==> src/rtl/digit_serial_adder_pkg.sv <==
// ---------------------------------------------------------------------------
// digit_serial_adder_pkg
//   Shared constants and types for the digit-serial adder.
//   SLICE_W : width of one digit handled per clock by the prefix-adder slice.
//   state_t : controller state encoding (2'd3 is unreachable and is treated
//             as IDLE by the controller).
// ---------------------------------------------------------------------------
package digit_serial_adder_pkg;

  localparam int SLICE_W = 4;

  typedef enum logic [1:0] {
    IDLE = 2'd0,
    RUN  = 2'd1,
    DONE = 2'd2
  } state_t;

endpackage

==> src/rtl/digit_serial_adder_kogge_stone_4.sv <==
// ---------------------------------------------------------------------------
// kogge_stone_4
//   Combinational 4-bit Kogge-Stone prefix adder with carry-in.
//   Ports:
//     a, b  in  SLICE_W  addend digits
//     cin   in  1        carry into bit 0
//     sum   out SLICE_W  (a+b+cin) mod 16
//     cout  out 1        carry out of bit 3
// ---------------------------------------------------------------------------
module kogge_stone_4
  import digit_serial_adder_pkg::*;
(
  input  logic [SLICE_W-1:0] a,
  input  logic [SLICE_W-1:0] b,
  input  logic               cin,
  output logic [SLICE_W-1:0] sum,
  output logic               cout
);

  logic [3:0] g;
  logic [3:0] p;
  logic [3:0] g1;
  logic [3:1] p1;
  logic [3:0] g2;
  logic [3:0] carry;

  always_comb begin
    p = a ^ b;
    g = a & b;
    // Fold the carry-in into bit 0's generate so the prefix tree needs no
    // extra column.
    g[0] = g[0] | (p[0] & cin);

    // distance-1 prefix level
    g1[0] = g[0];
    for (int i = 1; i < 4; i++) begin
      g1[i] = g[i] | (p[i] & g[i-1]);
      p1[i] = p[i] & p[i-1];
    end

    // distance-2 prefix level
    g2[0] = g1[0];
    g2[1] = g1[1];
    g2[2] = g1[2] | (p1[2] & g1[0]);
    g2[3] = g1[3] | (p1[3] & g1[1]);

    carry = {g2[2:0], cin};
    sum   = p ^ carry;
    cout  = g2[3];
  end

endmodule

==> src/rtl/digit_serial_adder.sv <==
// ---------------------------------------------------------------------------
// digit_serial_adder
//   WIDTH-bit adder computing a+b+cin one 4-bit digit per clock through a
//   single kogge_stone_4 slice; the inter-digit carry lives in a register.
//   Operands are accepted in IDLE, digits are processed LSB first in RUN
//   (WIDTH/4 cycles), and the result is presented in DONE until taken.
//   Ports:
//     clk        in   1      rising-edge clock
//     rst_n      in   1      synchronous reset, active-low
//     in_valid   in   1      operand request valid
//     in_ready   out  1      operands accepted (high only in IDLE)
//     a, b       in   WIDTH  operands, sampled on accept
//     cin        in   1      carry-in, sampled on accept
//     out_valid  out  1      result valid (high only in DONE)
//     out_ready  in   1      consumer takes result
//     sum        out  WIDTH  (a+b+cin) mod 2^WIDTH
//     cout       out  1      carry out of bit WIDTH-1
// ---------------------------------------------------------------------------
module digit_serial_adder
  import digit_serial_adder_pkg::*;
#(
  parameter int WIDTH = 16
) (
  input  logic             clk,
  input  logic             rst_n,
  input  logic             in_valid,
  output logic             in_ready,
  input  logic [WIDTH-1:0] a,
  input  logic [WIDTH-1:0] b,
  input  logic             cin,
  output logic             out_valid,
  input  logic             out_ready,
  output logic [WIDTH-1:0] sum,
  output logic             cout
);

  localparam int NDIG  = WIDTH / SLICE_W;
  localparam int CNT_W = (NDIG > 1) ? $clog2(NDIG) : 1;
  localparam logic [CNT_W-1:0] LAST_DIG = CNT_W'(NDIG - 1);

  if ((WIDTH % SLICE_W) != 0 || WIDTH < SLICE_W) begin : g_width_check
    $error("digit_serial_adder: WIDTH must be a multiple of 4 and >= 4");
  end

  state_t             state;
  state_t             state_nxt;
  logic [CNT_W-1:0]   cnt;
  logic [WIDTH-1:0]   a_reg;
  logic [WIDTH-1:0]   b_reg;
  logic [WIDTH-1:0]   sum_reg;
  logic               carry;
  logic               cout_reg;
  logic               accept;
  logic               running;
  logic [SLICE_W-1:0] a_dig;
  logic [SLICE_W-1:0] b_dig;
  logic [SLICE_W-1:0] dig_sum;
  logic               dig_cout;

  // Controller: next state and handshake outputs
  always_comb begin
    state_nxt = state;
    in_ready  = 1'b0;
    out_valid = 1'b0;
    running   = 1'b0;
    case (state)
      IDLE: begin
        in_ready = 1'b1;
        if (in_valid) state_nxt = RUN;
      end
      RUN: begin
        running = 1'b1;
        if (cnt == LAST_DIG) state_nxt = DONE;
      end
      DONE: begin
        out_valid = 1'b1;
        if (out_ready) state_nxt = IDLE;
      end
      default: begin
        // unreachable encoding behaves exactly like IDLE
        in_ready  = 1'b1;
        state_nxt = in_valid ? RUN : IDLE;
      end
    endcase
    accept = in_ready & in_valid;
  end

  // Digit select: one shared slice, operands muxed by the digit counter
  always_comb begin
    a_dig = '0;
    b_dig = '0;
    for (int k = 0; k < NDIG; k++) begin
      if (cnt == CNT_W'(k)) begin
        a_dig = a_reg[k*SLICE_W +: SLICE_W];
        b_dig = b_reg[k*SLICE_W +: SLICE_W];
      end
    end
  end

  kogge_stone_4 u_slice (
    .a    (a_dig),
    .b    (b_dig),
    .cin  (carry),
    .sum  (dig_sum),
    .cout (dig_cout)
  );

  // Register stage: state, operands, digit counter, carry and result
  always_ff @(posedge clk) begin
    if (!rst_n) begin
      state    <= IDLE;
      cnt      <= '0;
      carry    <= 1'b0;
      a_reg    <= '0;
      b_reg    <= '0;
      sum_reg  <= '0;
      cout_reg <= 1'b0;
    end else begin
      state <= state_nxt;
      if (accept) begin
        a_reg <= a;
        b_reg <= b;
        carry <= cin;
        cnt   <= '0;
      end else if (running) begin
        for (int k = 0; k < NDIG; k++) begin
          if (cnt == CNT_W'(k)) sum_reg[k*SLICE_W +: SLICE_W] <= dig_sum;
        end
        carry <= dig_cout;
        if (cnt == LAST_DIG) begin
          cout_reg <= dig_cout;
          cnt      <= '0;
        end else begin
          cnt <= cnt + CNT_W'(1);
        end
      end
    end
  end

  assign sum  = sum_reg;
  assign cout = cout_reg;

endmodule

==> config.mk <==
export PLATFORM = ihp-sg13g2
export DESIGN_NAME = digit_serial_adder
export DESIGN_NICKNAME = d
export VERILOG_FILES = /design/src/rtl/digit_serial_adder_pkg.sv /design/src/rtl/digit_serial_adder_kogge_stone_4.sv /design/src/rtl/digit_serial_adder.sv
export SDC_FILE = /design/constraint.sdc
export NUM_CORES = 1
export LEC_CHECK = 0
export BUFFER_PORTS_ARGS = -buffer_cell sg13g2_buf_2
export CORE_ASPECT_RATIO = 0.9
export CORE_MARGIN = 22
export CORE_UTILIZATION = 25
export CTS_CLUSTER_DIAMETER = 150
export DETAILED_ROUTE_END_ITERATION = 8
export GPL_TIMING_DRIVEN = 0
export PLACE_DENSITY = 0.47
export SLEW_MARGIN = 40
export SYNTH_ARGS = -nofsm -noshare
export SYNTH_HDL_FRONTEND = slang
export SYNTH_SLANG_ARGS = --single-unit
==> constraint.sdc <==
create_clock -name clk -period 1.9 [get_ports clk]
set_input_delay 0.38 -clock clk [delete_from_list [all_inputs] [get_ports clk]]
set_output_delay 0.38 -clock clk [all_outputs]
set_load 0.02 [all_outputs]
Yosys cells after proc, flatten, opt, wreduce, memory -nomap -nowiden
Index checks and enable logic that the tools add are counted.
{ "classes": {"bitwise": 20, "muxes": 19, "eq_ne": 8, "addsub": 1, "reduce_logical": 10} }
{ "ops": {"columns": ["operator", "count"], "rows": [
  ["$mux 4", 8],
  ["$reduce_and 3->1", 5],
  ["$and 1x1->1", 9],
  ["$mux 2", 4],
  ["$xor 4x4->4", 2],
  ["$eq 2x2->1 const B", 3],
  ["$mux 1", 6],
  ["$ne 2x2->1 const B", 3],
  ["$or 1x1->1", 6],
  ["$pmux 2 s3", 1],
  ["$and 4x4->4", 1],
  ["$eq 2x1->1 const B", 2],
  ["$logic_not 2->1", 2],
  ["$reduce_or 2->1", 2],
  ["$add 2x1->2 const B", 1],
  ["$not 1->1", 2],
  ["$reduce_bool 2->1", 1]
]} }
{ "totals": {"register_bits": 54, "out_inout_bits": 19, "inputBits": 37, "wordCells": 68} }

Longest topological paths before layout
Gate-level depths: netlist (run 1).
{ "logic_depth": {"depth_word": 14, "mapped_depth": 8, "depth_no_buf": 6} }

Hierarchy
From an unflattened synthesis (run 1), not the netlist that was laid out.
{ "unflattened": {"hier_cells": 278, "area_unflattened_um2": 5176.4} }
{ "by_module_without_submodules": {"columns": ["module", "cells_per_inst", "area_each_um2", "n_inst"], "rows": [
  ["digit_serial_adder", 256, 4936.9, 1],
  ["kogge_stone_4", 22, 239.5, 1]
]} }

Worst setup path before layout (run 1)
OpenSTA, ideal clock, no wires.
{ "synth_timing": {"path_type": "reg2reg", "start": "register state[0]", "end": "register a_reg[12]", "setup_slack_ps": 605, "setup_ps": 117, "synth_period_minus_slack_ps": 1295, "path_stages_with_launch": 8, "path_buffers": 1, "t_arrival_ps": 1178, "path_cell_list": "dfrbpq_1 nand2b_1 inv_1 nor2_1 nand2_1 buf_2 mux2_1 and2_1"} }
{ "synth_via": {"elab_chain_cells": 4} }
{ "synth_rtl": {"columns": ["element", "line", "rtl"], "rows": [
  ["start, declared", "digit_serial_adder.sv:45", "state_t state;"],
  ["start signal, assigned", "digit_serial_adder.sv:119", "state <= state_nxt;"],
  ["$eq 2x2->1 / $eq 2x1->1 (equally long branches)", "digit_serial_adder.sv:66", "case (state)"],
  ["$reduce_or 2->1 (no source line) (*)", null, null],
  ["$mux 1 (*)", "digit_serial_adder.sv:66", null],
  ["net in_ready", "digit_serial_adder.sv:27", "output logic in_ready,"],
  ["$and 1x1->1 (*)", "digit_serial_adder.sv:85", "accept = in_ready & in_valid;"],
  ["end signal, assigned", "digit_serial_adder.sv:114", "a_reg <= '0;"],
  ["end signal, assigned", "digit_serial_adder.sv:121", "a_reg <= a;"],
  ["end, declared", "digit_serial_adder.sv:48", "logic [WIDTH-1:0] a_reg;"]
]} }
The timed path passes the listed nets; every way through them passes the cells marked *.
A chain may end at the register's enable or synchronous reset.

Worst setup path in the final report (run 1)
{ "layout_timing": {"start": "register cnt[1]", "end": "register sum_reg[6], in the netlist sum[6]"} }
{ "layout_via": {"elab_chain_cells": 11} }
{ "layout_rtl": {"columns": ["element", "line", "rtl"], "rows": [
  ["start, declared", "digit_serial_adder.sv:47", "logic [CNT_W-1:0] cnt;"],
  ["start signal, assigned", "digit_serial_adder.sv:134", "cnt <= cnt + CNT_W'(1);"],
  ["$logic_not 2->1", "digit_serial_adder.sv:93", "if (cnt == CNT_W'(k)) begin"],
  ["$mux 4 (4 in series)", "digit_serial_adder.sv:93", null],
  ["$xor 4x4->4", "digit_serial_adder_kogge_stone_4.sv:28", "p = a ^ b;"],
  ["$and 1x1->1", "digit_serial_adder_kogge_stone_4.sv:32", "g[0] = g[0] | (p[0] & cin);"],
  ["$or 1x1->1", "digit_serial_adder_kogge_stone_4.sv:32", null],
  ["$and 1x1->1", "digit_serial_adder_kogge_stone_4.sv:37", "g1[i] = g[i] | (p[i] & g[i-1]);"],
  ["$or 1x1->1", "digit_serial_adder_kogge_stone_4.sv:37", null],
  ["$xor 4x4->4", "digit_serial_adder_kogge_stone_4.sv:48", "sum = p ^ carry;"],
  ["end signal, assigned by index", "digit_serial_adder.sv:127", "if (cnt == CNT_W'(k)) sum_reg[k*SLICE_W +: SLICE_W] <= dig_sum;"],
  ["end, declared", "digit_serial_adder.sv:50", "logic [WIDTH-1:0] sum_reg;"]
]} }
Several ways; a longest one is shown, not always the timed one.

==> impl_metrics.tcl, run 1 <==
set metrics [dict create \
    multiInputGateArea_sq_um 2156 \
    clock-root-buffer "buf_8" \
    fin_crit_sh 0.8796 \
    yosysUniqueCellTypes 30 \
    yosys-top-cells-area "dfrbpq_1, mux2_1, and2_1, mux4_1, nand2_1" \
    gp_congestion 0.5058 \
    required_ns 1.94 \
    layout.nets 421 \
    skew_ns 0.003240 \
    overflow 0 \
    postSynthAreaPerCell_sq_um 19.65 \
    ant_nets 0 \
    ir_worst_vdd_mv 3.488 \
    dieArea_sq_um 34450 \
    ff_latch_area_sq_um 2645 \
    synth_area_leader_cell "dfrbpq_1" \
    synthTopCellsByCount "dfrbpq_1, and2_1, mux2_1, nand2_1, a21oi_1" \
    antennaDiodeCount 0 \
    portBuffers 54 \
    drc 0 \
    die_h_um 178.3 \
    synth_seq_area_share 0.5281 \
    cts_resized 0 \
    period_needed_ns 1.671 \
    postSynthCellCount 255 \
    pre_cts_ws_ns 0.1851 \
    crit_slowest_cell "mux4_1" \
    grt_use_total 0.04255 \
    clock_path_buffers 2 \
    holdCritStartpoint "sum[6]" \
    fill_cells 1334 \
    finalHoldViolations 0 \
    drive_gt1_frac 0.1823 \
    holdPathStages 2 \
    power.share.clock 0.249 \
    min_to "sum[6]" \
    finalNonFillerCells 384 \
    viasPerCell 5.180 \
    p_comb_frac 0.109 \
    start_util 0.2545 \
    cp_max_fo 8 \
    cts_tree "built" \
    worst_pin_slew_ns 0.2980 \
    cts_buffers 9 \
    synth_ff_type "dfrbpq_1" \
    finalSetupTns_ns 0 \
    path_class "reg2reg" \
    cts_setup_buffers 0 \
    setup_violations 0 \
    antenna_found_initial 0 \
    dr_total_vias 1989 \
    grt_pass1_vias 2279 \
    leakage_nw 865.1 \
    r2r-start "cnt[1]" \
    syn_to_final_growth_pct 23.51 \
    power_w 0.002529 \
    power_density_nw_per_um2 408.8 \
    p_sw_w 0.0004319 \
    synth_top_area_share 0.5281 \
    grt_setup_unrepaired "false" \
    insertion_delay_ns 0.18 \
    ios 56 \
    cpMostUsedCell "o21ai_1" \
    maxSlewHeadroom 0.8811 \
    design.core.area_sq_um 19690 \
    wl_um 10340 \
    setup_ws_ns 0.2288 \
    r2r_slack_ns 0.23 \
    dp_hpwl_um 8471 \
    grt_pass1_wl_um 15780 \
    worstRegToRegCells 8 \
    fanout_violations 0 \
    power.internal_w 0.002096 \
    yosys_warnings 1 \
    synth_most_common_cell "dfrbpq_1" \
    p_seq_frac 0.642 \
    rows 35 \
    wl_per_cell_um 26.93 \
    grt_max_degree 9 \
    htreeDepth 3 \
    detail_route.iter0.violations 43 \
    timing.rr.end "sum[6]" \
    drtPass1Iterations 4 \
    hold_path_class "reg2reg" \
    ys_ff_latch 54 \
    taps 0 \
    outcome "complete, no violations" \
    dp_cells 373 \
    start_kind "flop" \
    clk_pin_slew_ns 0.03 \
    netlist_area_sq_um 5010 \
    die_w_um 193.2 \
    p_sw_frac 0.1708 \
    cts_sinks 54 \
    crit_chain "buf_4 -> buf_1 -> mux4_1 -> o21ai_1 -> a21oi_1 -> xnor2_1 -> nand2_1 -> o21ai_1" \
    drv_slew 0 \
    fmax_ghz 0.5984 \
    critPathMaxStageDelay_ns 0.24 \
    arrival_ns 1.71 \
    max_cap_viol_count 0 \
    worst_setup_path_end_kind "flop" \
    cts-hold-fix-buffers 0 \
]
layout by cell type, fill, tap and decap left out, drive strengths merged:
master,count
buf,88
inv,8
tiehi,54
mux2,32
nor3,3
nand3,8
o21ai,14
a22oi,1
xnor2,6
nand4,2
or2,3
nor2b,2
nor4,1
a221oi,1
and3,1
dfrbpq,54
a21o,1
and2,36
mux4,8
a21oi,19
nor2,9
nand3b,1
nand2b,2
nand2,29
xor2,1
final cells by class:
type                    instances  area share
flip-flops and latches         54      0.4276
inverters                       6    0.005279
tie cells                      54     0.06334
clock buffers                   9     0.03431
multi-input cells             180      0.3484
repair buffers                 65     0.09208
clock inverters                 2    0.001760
plain buffers                  14     0.02727
per-layer routing:
layer   part of all wire  global-route usage  wire length (um)  vias up
Metal5                 0                   0                 0        -
Metal4            0.0036                   0                37        0
Metal2              0.51             0.09718              5237      846
Metal1                 -                   -                 -     1135
Metal3              0.49             0.07527              5065        8
cell families (layout without fill, tap and decap cells):
family / Yosys count / in the layout / share of synthesized area
compound gates: 36 / 36 / 0.06736
xor+xnor: 7 / 7 / 0.02028
buf+inv: 20 / 96 / 0.04020
flops: 54 / 54 / 0.5281
mux: 40 / 40 / 0.1767
other cells: 1 / 54 / 0.001449
simple gates: 97 / 97 / 0.1659
worst max path at each step:
stage,from,slack [ns],endpoint,cells after the start
CTS,cnt[1],0.17,sum[6],8
detailed placement,cnt[1],0.19,sum[10],8
finish,cnt[1],0.23,sum[6],8
floorplan,state[0],0.60,a_reg[12],7
global route,cnt[1],0.04,sum[2],8
global placement,cnt[0],0.37,sum[6],7
critical path: cells and delay by family, from the launching register on:
family	cells	cell delay, ns
xor gates and xnor gates	1	0.14
AOI/OAI and AO/OA	3	0.48
and+or+nand+nor	1	0.18
muxes	1	0.24
DFF	1	0.17
buffers and inverters	2	0.32
through the flow:
step	cell area (sq um)	hold WS, ns	utilization
after floorplan	5394	0.2936	-
after global placement	5884	0.2755	0.2989
after detailed placement	5964	0.2805	0.3029
after CTS	6187	0.2891	0.3143
after global routing	6187	0.3078	0.3143
final	6187	0.2831	0.3143
power by group through the flow:
stage	clock network, W	logic, W	registers (W)
after floorplan	0	0.000188	0.00164
after global placement	0	0.000269	0.00164
after detailed placement	0	0.000276	0.00164
after CTS	0.000656	0.000278	0.00162
after global routing	0.000691	0.000305	0.00163
final	0.000630	0.000275	0.00162
No activity file was read; power rests on OpenSTA's default activity.
==> run 2, diff against run 1 <==
--- a/config.mk
+++ b/config.mk
@@ -7,12 +7,13 @@
 export LEC_CHECK = 0
 export BUFFER_PORTS_ARGS = -buffer_cell sg13g2_buf_2
 export CORE_ASPECT_RATIO = 0.9
-export CORE_MARGIN = 22
+export CORE_MARGIN = 20
 export CORE_UTILIZATION = 25
 export CTS_CLUSTER_DIAMETER = 150
 export DETAILED_ROUTE_END_ITERATION = 8
 export GPL_TIMING_DRIVEN = 0
 export PLACE_DENSITY = 0.47
+export SKIP_LAST_GASP = 1
 export SLEW_MARGIN = 40
 export SYNTH_ARGS = -nofsm -noshare
 export SYNTH_HDL_FRONTEND = slang
==> impl_metrics.tcl, run 2 (synthesis gave the netlist of run 1 again) <==
set metrics [dict create \
    outcome "complete, no violations" \
    rows 34 \
    p_sw_frac 0.1703 \
    worstRegToRegCells 8 \
    fmax_ghz 0.6113 \
    whs_ns 0.2864 \
    cts_tree "built" \
    clock-root-buffer "buf_8" \
    period_needed_ns 1.636 \
    holdPathStages 2 \
    cpMostUsedCell "o21ai_1" \
    cts_sinks 54 \
    mostFrequentLayoutCell "buf_2" \
    crit_chain "buf_4 -> buf_2 -> mux4_1 -> o21ai_1 -> a21oi_1 -> xnor2_1 -> nand2_1 -> o21ai_1" \
    skew_ns 0.001946 \
    dieArea_sq_um 32980 \
    final_util 0.3236 \
    syn_to_final_growth_pct 23.54 \
    clock_path_buffers 2 \
    finalSetupTns_ns 0 \
    final_area_sq_um 6189 \
    arrival_ns 1.67 \
    drive_gt1_frac 0.1849 \
    dp_hpwl_um 8054 \
    p_seq_frac 0.642 \
    dr_total_vias 2051 \
    drtPass1Iterations 4 \
    holdCritStartpoint "sum[2]" \
    final_cell_mix "buf_2, dfrbpq_1, tiehi" \
    p_sw_w 0.0004306 \
    layout.nets 421 \
    p_comb_frac 0.109 \
    hold_path_class "reg2reg" \
    antennaDiodeCount 0 \
    start_util 0.2620 \
    maxSlewHeadroom 0.8856 \
    grt_use_total 0.04235 \
    worst_setup_path_end_kind "flop" \
    detail_route.iter0.violations 63 \
    required_ns 1.94 \
    critPathMaxStageDelay_ns 0.23 \
    ant_nets 0 \
    grt_max_degree 9 \
    r2r-start "cnt[1]" \
    power.internal_w 0.002097 \
    fill_cells 1253 \
    path_class "reg2reg" \
    ios 56 \
    finalNonFillerCells 384 \
    fin_crit_sh 0.8610 \
    grt_pass1_vias 2231 \
    wl_um 10100 \
    grt_pass1_wl_um 15240 \
    start_kind "flop" \
    htreeDepth 3 \
    grt_setup_unrepaired "false" \
    worst_pin_slew_ns 0.2869 \
    ir_worst_vdd_mv 2.900 \
    fanout_violations 0 \
    setup_violations 0 \
    viasPerCell 5.341 \
    crit_slowest_cell "mux4_1" \
    drc 0 \
    clk_pin_slew_ns 0.03 \
    gp_congestion 0.5189 \
    power.share.clock 0.249 \
    overflow 0 \
    die_w_um 189.2 \
    min_to "sum[2]" \
    leakage_nw 837.5 \
    insertion_delay_ns 0.17 \
    cts_buffers 9 \
    cts_setup_buffers 0 \
    power_density_nw_per_um2 408.5 \
    max_cap_viol_count 0 \
    placed_area_sq_um 5964 \
    dp_cells 373 \
    portBuffers 54 \
    cp_max_fo 8 \
    drv_slew 0 \
    r2r_slack_ns 0.26 \
    die_h_um 174.3 \
    antenna_found_initial 0 \
    design.core.area_sq_um 19120 \
    taps 0 \
    wl_per_cell_um 26.31 \
    finalHoldViolations 0 \
    timing.rr.end "sum[6]" \
]
run 2: timing repair:
item	CTS	global route
gates resized for setup	0	1
endpoints found under the setup margin	0	3
hold buffers	0	0
run 2: layer usage:
metal   wire length, um  global-route usage  up-vias
Metal5               26                   0        -
Metal4              117                   0        2
Metal3             5221             0.07981       16
Metal2             4739             0.09036      900
Metal1                -                   -     1133
run 2: worst max-delay path by stage:
stage / startpoint / endpoint / slack (ns) / cells after the start
detailed placement: cnt[1] / sum[6] / 0.13 / 8
CTS: cnt[1] / sum[6] / 0.11 / 8
floorplan: state[0] / a_reg[12] / 0.60 / 7
global route: cnt[1] / sum[6] / 0.10 / 8
finish: cnt[1] / sum[6] / 0.26 / 8
global placement: cnt[0] / sum[6] / 0.33 / 7
run 2: cell type report:
| class | count | area [sq um] | area share |
|---|---|---|---|
| Sequential cell | 54 | 2645 | 0.4274 |
| Timing Repair Buffer | 65 | 571.5 | 0.09235 |
| Tie cell | 54 | 391.9 | 0.06332 |
| Buffer | 14 | 168.7 | 0.02726 |
| Clock buffer | 9 | 212.3 | 0.03430 |
| Clock inverter | 2 | 10.89 | 0.001759 |
| Inverter | 6 | 32.66 | 0.005277 |
| Multi-Input combinational cell | 180 | 2156 | 0.3483 |
run 2: worst max-delay path: cells and delay by family (launching register included):
family / cells / cell delay [ns]
AO/OA/AOI/OAI: 3 / 0.48
XOR/XNOR: 1 / 0.17
buffers and inverters: 2 / 0.26
flip-flops: 1 / 0.18
multiplexers: 1 / 0.23
AND/OR/NAND/NOR: 1 / 0.18
run 2: power groups by stage:
| stage | Sequential [W] | Combinational, W | Clock, W |
|---|---|---|---|
| after global placement | 0.00164 | 0.000269 | 0 |
| after detailed placement | 0.00164 | 0.000277 | 0 |
| final | 0.00162 | 0.000276 | 0.000629 |
| after floorplan | 0.00164 | 0.000188 | 0 |
| after CTS | 0.00162 | 0.000278 | 0.000655 |
| after global routing | 0.00163 | 0.000304 | 0.000692 |
run 2: through the flow:
step / worst slack, ns / total power [W]
final: 0.2640 / 0.002528
after CTS: 0.1073 / 0.002558
after detailed placement: 0.1315 / 0.001917
after floorplan: 0.6050 / 0.001826
after global placement: 0.3330 / 0.001908
after global routing: 0.1001 / 0.002623
